==> config.mk <==
export PLATFORM = asap7
export DESIGN_NAME = sine_taylor_iter_flat
export DESIGN_NICKNAME = d
export VERILOG_FILES = /design/src/rtl/sine_taylor_iter_if.sv /design/src/rtl/sine_taylor_iter.sv /design/src/flat_wrapper.sv
export SDC_FILE = /design/constraint.sdc
export NUM_CORES = 2
export LEC_CHECK = 0
export BUFFER_PORTS_ARGS = -buffer_cell BUFx2_ASAP7_75t_R
export CAP_MARGIN = 20
export CORE_ASPECT_RATIO = 0.5
export CORE_MARGIN = 3
export CORE_UTILIZATION = 67
export CORNER = BC
export CTS_BUF_LIST = BUFx4_ASAP7_75t_R BUFx8_ASAP7_75t_R
export DETAILED_ROUTE_END_ITERATION = 10
export HOLD_SLACK_MARGIN = 3.0
export MAX_ROUTING_LAYER = M5
export PLACE_DENSITY = 0.83
export SETUP_SLACK_MARGIN = 20.0
export SKIP_CTS_REPAIR_TIMING = 1
export SLEW_MARGIN = 5
export SYNTH_ARGS = -nofsm -noshare
export SYNTH_HDL_FRONTEND = slang
export SYNTH_SLANG_ARGS = --single-unit
==> constraint.sdc <==
# times in ps, capacitances in fF
create_clock -name clk_i -period 4100 [get_ports clk_i]
set_clock_uncertainty 5 [all_clocks]
set_input_delay 1025 -clock clk_i [delete_from_list [all_inputs] [get_ports clk_i]]
set_output_delay 1025 -clock clk_i [all_outputs]
set_load 2 [all_outputs]
==> src/rtl/sine_taylor_iter_if.sv <==
// Argument/result handshake bundle for the iterative sin/cos engine.
// master = argument producer and result consumer side, slave = engine side.
interface sine_taylor_iter_if #(
  parameter int IN_W  = 12,
  parameter int OUT_W = 16
);
  logic [IN_W-1:0]  x;
  logic             mode;
  logic             arg_vld;
  logic             arg_rdy;
  logic [OUT_W-1:0] res;
  logic             res_vld;
  logic             res_rdy;
  logic             sat;
  logic             busy;

  modport master (
    output x, mode, arg_vld, res_rdy,
    input  arg_rdy, res, res_vld, sat, busy
  );

  modport slave (
    input  x, mode, arg_vld, res_rdy,
    output arg_rdy, res, res_vld, sat, busy
  );
endinterface

==> src/rtl/sine_taylor_iter.sv <==
// Iterative fixed-point sin/cos engine: Horner evaluation of a TERMS-term Taylor series,
// one operation in flight, valid/ready on both sides, output clamped to [-1.0, +1.0].
module sine_taylor_iter #(
  parameter int IN_W     = 12,
  parameter int IN_FRAC  = 8,
  parameter int OUT_W    = 16,
  parameter int OUT_FRAC = 12,
  parameter int TERMS    = 4,
  parameter int GUARD    = 4
) (
  input  logic               clk_i,
  input  logic               srst_i,
  sine_taylor_iter_if.slave  bus_if
);

  localparam int IF = OUT_FRAC + GUARD;
  localparam int W  = 12 + IF;
  localparam int P  = 2 * W;
  localparam int CW = IF + 2;

  generate
    if (TERMS < 1 || TERMS > 8) begin : g_badTerms
      $error("sine_taylor_iter: TERMS must be within 1..8");
    end
    if (IF < IN_FRAC) begin : g_badFrac
      $error("sine_taylor_iter: internal fraction narrower than input fraction");
    end
  endgenerate

  // Series coefficient 1/den rounded to nearest at IF fractional bits.
  function automatic logic [CW-1:0] coef(input int k, input logic cosMode);
    longint den;
    longint one;
    den = cosMode ? longint'((2 * k - 1) * (2 * k)) : longint'((2 * k) * (2 * k + 1));
    one = longint'(1) <<< IF;
    return CW'((one + den / 2) / den);
  endfunction

  localparam logic [CW-1:0] SIN_C [8] = '{
    coef(1, 1'b0), coef(2, 1'b0), coef(3, 1'b0), coef(4, 1'b0),
    coef(5, 1'b0), coef(6, 1'b0), coef(7, 1'b0), coef(8, 1'b0)
  };
  localparam logic [CW-1:0] COS_C [8] = '{
    coef(1, 1'b1), coef(2, 1'b1), coef(3, 1'b1), coef(4, 1'b1),
    coef(5, 1'b1), coef(6, 1'b1), coef(7, 1'b1), coef(8, 1'b1)
  };

  localparam logic signed [W-1:0] ONE     = W'(1) <<< IF;
  localparam logic signed [W-1:0] HALF    = (GUARD > 0) ? (W'(1) <<< ((GUARD > 0) ? GUARD - 1 : 0)) : W'(0);
  localparam logic signed [W-1:0] POS_LIM = W'(1) <<< OUT_FRAC;
  localparam logic signed [W-1:0] NEG_LIM = -POS_LIM;

  typedef enum logic [2:0] {IDLE, SQR, ITER, FIN, DONE} state_t;

  state_t                   state_q;
  logic signed [IN_W-1:0]   x_q;
  logic                     mode_q;
  logic signed [W-1:0]      x2_q;
  logic signed [W-1:0]      r_q;
  logic [3:0]               k_q;
  logic [OUT_W-1:0]         res_q;
  logic                     resVld_q;
  logic                     sat_q;

  logic signed [W-1:0]      xF;
  logic signed [P-1:0]      sq;
  logic signed [W-1:0]      x2_d;
  logic [2:0]               kIdx;
  logic [CW-1:0]            cU;
  logic signed [W-1:0]      cS;
  logic signed [P-1:0]      prodXR;
  logic signed [W-1:0]      tXR;
  logic signed [P-1:0]      prodTC;
  logic signed [W-1:0]      r_d;
  logic signed [P-1:0]      prodY;
  logic signed [W-1:0]      y;
  logic signed [W-1:0]      yRnd;
  logic signed [W-1:0]      yClamp;
  logic [OUT_W-1:0]         res_d;
  logic                     sat_d;

  // Datapath for the current state: all shifts are arithmetic, i.e. floor truncation.
  always_comb begin
    xF     = W'(x_q) <<< (IF - IN_FRAC);
    sq     = P'(xF) * P'(xF);
    x2_d   = W'(sq >>> IF);

    kIdx   = 3'(k_q - 4'd1);
    cU     = mode_q ? COS_C[kIdx] : SIN_C[kIdx];
    cS     = W'(cU);
    prodXR = P'(x2_q) * P'(r_q);
    tXR    = W'(prodXR >>> IF);
    prodTC = P'(tXR) * P'(cS);
    r_d    = ONE - W'(prodTC >>> IF);

    prodY  = P'(xF) * P'(r_q);
    y      = mode_q ? r_q : W'(prodY >>> IF);
    yRnd   = (y + HALF) >>> GUARD;
    yClamp = yRnd;
    sat_d  = 1'b0;
    if (yRnd > POS_LIM) begin
      yClamp = POS_LIM;
      sat_d  = 1'b1;
    end else if (yRnd < NEG_LIM) begin
      yClamp = NEG_LIM;
      sat_d  = 1'b1;
    end
    res_d  = OUT_W'(yClamp);
  end

  // Control FSM; the result registers only change on the FIN->DONE edge.
  always_ff @(posedge clk_i or posedge srst_i) begin
    if (srst_i) begin
      state_q  <= IDLE;
      x_q      <= '0;
      mode_q   <= 1'b0;
      x2_q     <= '0;
      r_q      <= '0;
      k_q      <= '0;
      res_q    <= '0;
      resVld_q <= 1'b0;
      sat_q    <= 1'b0;
    end else begin
      case (state_q)
        IDLE: begin
          if (bus_if.arg_vld) begin
            x_q     <= bus_if.x;
            mode_q  <= bus_if.mode;
            r_q     <= ONE;
            state_q <= SQR;
          end
        end
        SQR: begin
          x2_q    <= x2_d;
          k_q     <= 4'(TERMS - 1);
          state_q <= (TERMS == 1) ? FIN : ITER;
        end
        ITER: begin
          r_q <= r_d;
          k_q <= k_q - 4'd1;
          if (k_q == 4'd1) begin
            state_q <= FIN;
          end
        end
        FIN: begin
          res_q    <= res_d;
          sat_q    <= sat_d;
          resVld_q <= 1'b1;
          state_q  <= DONE;
        end
        DONE: begin
          if (bus_if.res_rdy) begin
            resVld_q <= 1'b0;
            state_q  <= IDLE;
          end
        end
        default: state_q <= IDLE;
      endcase
    end
  end

  assign bus_if.arg_rdy = (state_q == IDLE);
  assign bus_if.busy    = (state_q != IDLE);
  assign bus_if.res     = res_q;
  assign bus_if.res_vld = resVld_q;
  assign bus_if.sat     = sat_q;

endmodule

==> src/flat_wrapper.sv <==
// flat-port wrapper written by rule: the top's interface ports become plain ports
module sine_taylor_iter_flat 
#(
  parameter int IN_W     = 12,
  parameter int IN_FRAC  = 8,
  parameter int OUT_W    = 16,
  parameter int OUT_FRAC = 12,
  parameter int TERMS    = 4,
  parameter int GUARD    = 4
)
  (clk_i, srst_i, bus_if_x, bus_if_mode, bus_if_arg_vld, bus_if_res_rdy, bus_if_arg_rdy, bus_if_res, bus_if_res_vld, bus_if_sat, bus_if_busy);
  sine_taylor_iter_if #(.IN_W(IN_W), .OUT_W(OUT_W)) bus_if_i ();
  input  logic clk_i;
  input  logic srst_i;
  input wire logic [$bits(bus_if_i.x)-1:0] bus_if_x;
  input wire logic [$bits(bus_if_i.mode)-1:0] bus_if_mode;
  input wire logic [$bits(bus_if_i.arg_vld)-1:0] bus_if_arg_vld;
  input wire logic [$bits(bus_if_i.res_rdy)-1:0] bus_if_res_rdy;
  output wire logic [$bits(bus_if_i.arg_rdy)-1:0] bus_if_arg_rdy;
  output wire logic [$bits(bus_if_i.res)-1:0] bus_if_res;
  output wire logic [$bits(bus_if_i.res_vld)-1:0] bus_if_res_vld;
  output wire logic [$bits(bus_if_i.sat)-1:0] bus_if_sat;
  output wire logic [$bits(bus_if_i.busy)-1:0] bus_if_busy;
  assign bus_if_i.x = bus_if_x;
  assign bus_if_i.mode = bus_if_mode;
  assign bus_if_i.arg_vld = bus_if_arg_vld;
  assign bus_if_i.res_rdy = bus_if_res_rdy;
  assign bus_if_arg_rdy = bus_if_i.arg_rdy;
  assign bus_if_res = bus_if_i.res;
  assign bus_if_res_vld = bus_if_i.res_vld;
  assign bus_if_sat = bus_if_i.sat;
  assign bus_if_busy = bus_if_i.busy;
  sine_taylor_iter #(.IN_W(IN_W), .IN_FRAC(IN_FRAC), .OUT_W(OUT_W), .OUT_FRAC(OUT_FRAC), .TERMS(TERMS), .GUARD(GUARD)) u_core (.clk_i(clk_i), .srst_i(srst_i), .bus_if(bus_if_i));
endmodule
==> impl_metrics.csv <==
group,metric,value,unit
finish,nets,8204,
clocking,cts_tree,"built",
yosys,yosys_warnings,1,
route,drt_iter0_drc,1377,
clocking,cts_root_buf,"BUFx8",
timing,setup_slack,2546,ps
clocking,clk_latency,46,ps
timing,hold_violations,0,
route,route.detailed.drc,0,
timing,fin_crit,1554,ps
min_path,worstHoldEndpoint,"u_core.r_q[22]$_DFFE_PP0P_",
worst_setup_path,crit_required,4127,ps
grt,grtUsageTotal,15.83,%
yosys,ys_seq_area_share,4.355,%
clocking,cts.clk_slew.worst_paths,17,ps
die,die_h,29.91,µm
yosys,synthTopCellsByCount,"INVx1, FAx1, NOR2x1",
worst_setup_path,rrSetupSlack,2546,ps
route,vias_per_cell,7.239,
yosys,yosysUniqueCellTypes,45,
worst_setup_path,crit_slowest_cell,"FAx1",
clocking,htreeDepth,3,
yosys,ys_seq_elements,88,
yosys,synth_ff_type,"DFFASRHQNx1",
route,vias,52150,
grt,grt_pass1_wl,26000,µm
worst_setup_path,path_buf_inv,9,
timing,slew_headroom,24.32,%
timing,worst-slew-pin-transition,242.2,ps
place,numPortBuffers,36,
yosys,synth_area_leader_cell,"FAx1",
finish,syn_to_final_growth,-0.6662,%
job,drv_cap,0,
route,wirelength,15990,µm
route,antenna_left,0,
yosys,synth_most_common_cell,"INVx1",
die,ioPinCount,37,
timing,fmax,0.6434,GHz
die,start_util,68.23,%
worst_setup_path,worstPathArrival,1581,ps
worst_setup_path,endpoint_kind,"flop",
min_path,hp-start,"u_core.r_q[22]$_DFFE_PP0P_",
yosys,syn_avg_cell_area,0.1074,µm²
place,dp_hpwl,12720,µm
timing,drv_slew,0,
yosys,postSynth.asyncResetShare,100.0,%
grt,grt_pass1_vias,51480,
route,dr.pass1.iters,4,
die,fp.dieW,53.82,µm
worst_setup_path,cpMostUsedCell,"FAx1",
min_path,whs_path_depth,1,
finish,drive_gt1_share,24.05,%
route,drt-wirelength-per-cell,2.219,µm
yosys,synth.top_cell.area_share,32.14,%
worst_setup_path,cp-startpoint,"u_core.r_q[2]$_DFFE_PP0P_",
timing,tns,0,ps
worst_setup_path,critPathMaxFanout,37,
place,placed_area,757.9,µm²
clocking,cts.sink_count,88,
die,rows,87,
timing,setup_viol,0,
clocking,cts-buffers-inserted,9,
grt,grt_max_degree,53,
place,dp_slack,2567,ps
finish,fin_area,760.9,µm²
yosys,syn-cell-area,766.0,µm²
worst_setup_path,slowest_delay,93,ps
grt,grt_overflow,0,
yosys,syn_inst,7135,
worst_setup_path,r2r_start,"u_core.r_q[2]$_DFFE_PP0P_",
worst_setup_path,r2r-end,"u_core.r_q[23]$_DFFE_PP0P_",
clocking,clockBufferDepth,2,
worst_setup_path,startpoint_type,"flop",
finish,antenna_cells,0,
die,die_area,1610,µm²
timing,finalCritPeriodShare,37.91,%
min_path,hold_class,"flop to flop",
worst_setup_path,critical_path.top_delay_family,"adder cells",
place,gp_congestion,0.7029,
timing,rsz0062_at_grt,"no",
status,status,"complete, no violations",
worst_setup_path,reg2reg_depth,47,
yosys,synthTopCellsByArea,"FAx1, NOR2x1, INVx1",
worst_setup_path,path_class,"flop to flop",
die,core_area,1123,µm²
==> placed cells by master, fill, tap and decap left out, types with 11 or more instances in the layout <==
| master | n |
|---|---|
| DFFASRHQNx1 | 88 |
| AO221x1 | 13 |
| AOI21x1 | 39 |
| AO21x1 | 121 |
| AO32x1 | 58 |
| OAI21x1 | 36 |
| INVx1 | 2041 |
| AND2x2 | 400 |
| AND4x1 | 27 |
| TIELOx1 | 21 |
| OR3x1 | 136 |
| XNOR2x2 | 352 |
| FAx1 | 1206 |
| OA211x2 | 34 |
| NOR2x1 | 1039 |
| MAJx2 | 169 |
| OA21x2 | 116 |
| OAI22x1 | 18 |
| AOI22x1 | 21 |
| AO22x1 | 11 |
| OR4x1 | 26 |
| BUFx2 | 36 |
| TIEHIx1 | 89 |
| BUFx3 | 67 |
| XOR2x2 | 265 |
| OR2x2 | 187 |
| NAND2x1 | 181 |
| AND3x1 | 89 |
==> metal layers <==
metal	wire length (µm)	track usage, %	vias to the layer above
M1	-	-	17520
M5	282	1.244	0
M4	3089	4.340	261
M3	8136	25.75	4500
M2	4480	27.61	29870
M6	0	-	0
M7	0	-	-
==> layout make-up <==
type                            count  area (µm²)
Timing Repair Buffer              105       8.865
Clock buffer                       10       1.750
Inverter                         2042       89.33
Tap cell                          218       6.357
Fill cell                        5710       361.7
Multi-Input combinational cell   4625       615.4
Sequential cell                    88       33.36
Clock inverter                      6       1.006
Tie cell                          110       4.811
==> worst reg2reg max path: cells and delay by family (launching register included) <==
family                   cells  stage delay (ps)
buffers and inverters        9              162
AO/OA/AOI/OAI               13              307
adder cells (fa/ha/maj)     11              565
flip-flops                   1               53
XOR/XNOR                     4              128
AND/OR/NAND/NOR             10              322
==> stage by stage <==
stage | hold slack [ps] | cells | util, %
floorplan | 33.12 | 7243 | -
global placement | 33.73 | 7187 | 67.51
detailed placement | 33.92 | 7187 | 67.51
CTS | 34.25 | 7203 | 67.76
global route | 34.99 | 7204 | 67.78
finish | 34.50 | 7204 | 67.78
==> kinds of logic (layout without fill, tap and decap cells) <==
kind of cell / count (synthesis) / in the layout / synth area share [%]
buffers and inverters: 2420 / 2163 / 15.29
adders and majority gates: 1375 / 1375 / 35.03
other: 2 / 110 / 0.01142
DFF: 88 / 88 / 4.355
and+or+nand+nor: 2119 / 2119 / 24.53
AOI/OAI and AO/OA: 510 / 510 / 7.770
xor gates and xnor gates: 621 / 621 / 13.01
==> worst max path at each step <==
stage	endpoint	cells after the start
2_1_floorplan	u_core.r_q[23]$_DFFE_PP0P_	53
3_3_place_gp	u_core.r_q[23]$_DFFE_PP0P_	46
3_5_place_dp	u_core.r_q[23]$_DFFE_PP0P_	46
4_1_cts	u_core.r_q[23]$_DFFE_PP0P_	46
5_1_grt	u_core.r_q[23]$_DFFE_PP0P_	46
6_report	u_core.r_q[23]$_DFFE_PP0P_	47
==> flip-flops by register name, summed over array words and instances, names as in the netlist <==
register               cells
u_core.bus_if.res         16
u_core.bus_if.res_vld      1
u_core.bus_if.sat          1
u_core.k_q                 4
u_core.mode_q              1
u_core.r_q                28
u_core.state_q             3
u_core.x2_q               22
u_core.x_q                12
Power is not shown: default switching activity piles up to over one toggle a cycle in this logic, so the estimate is an artifact.
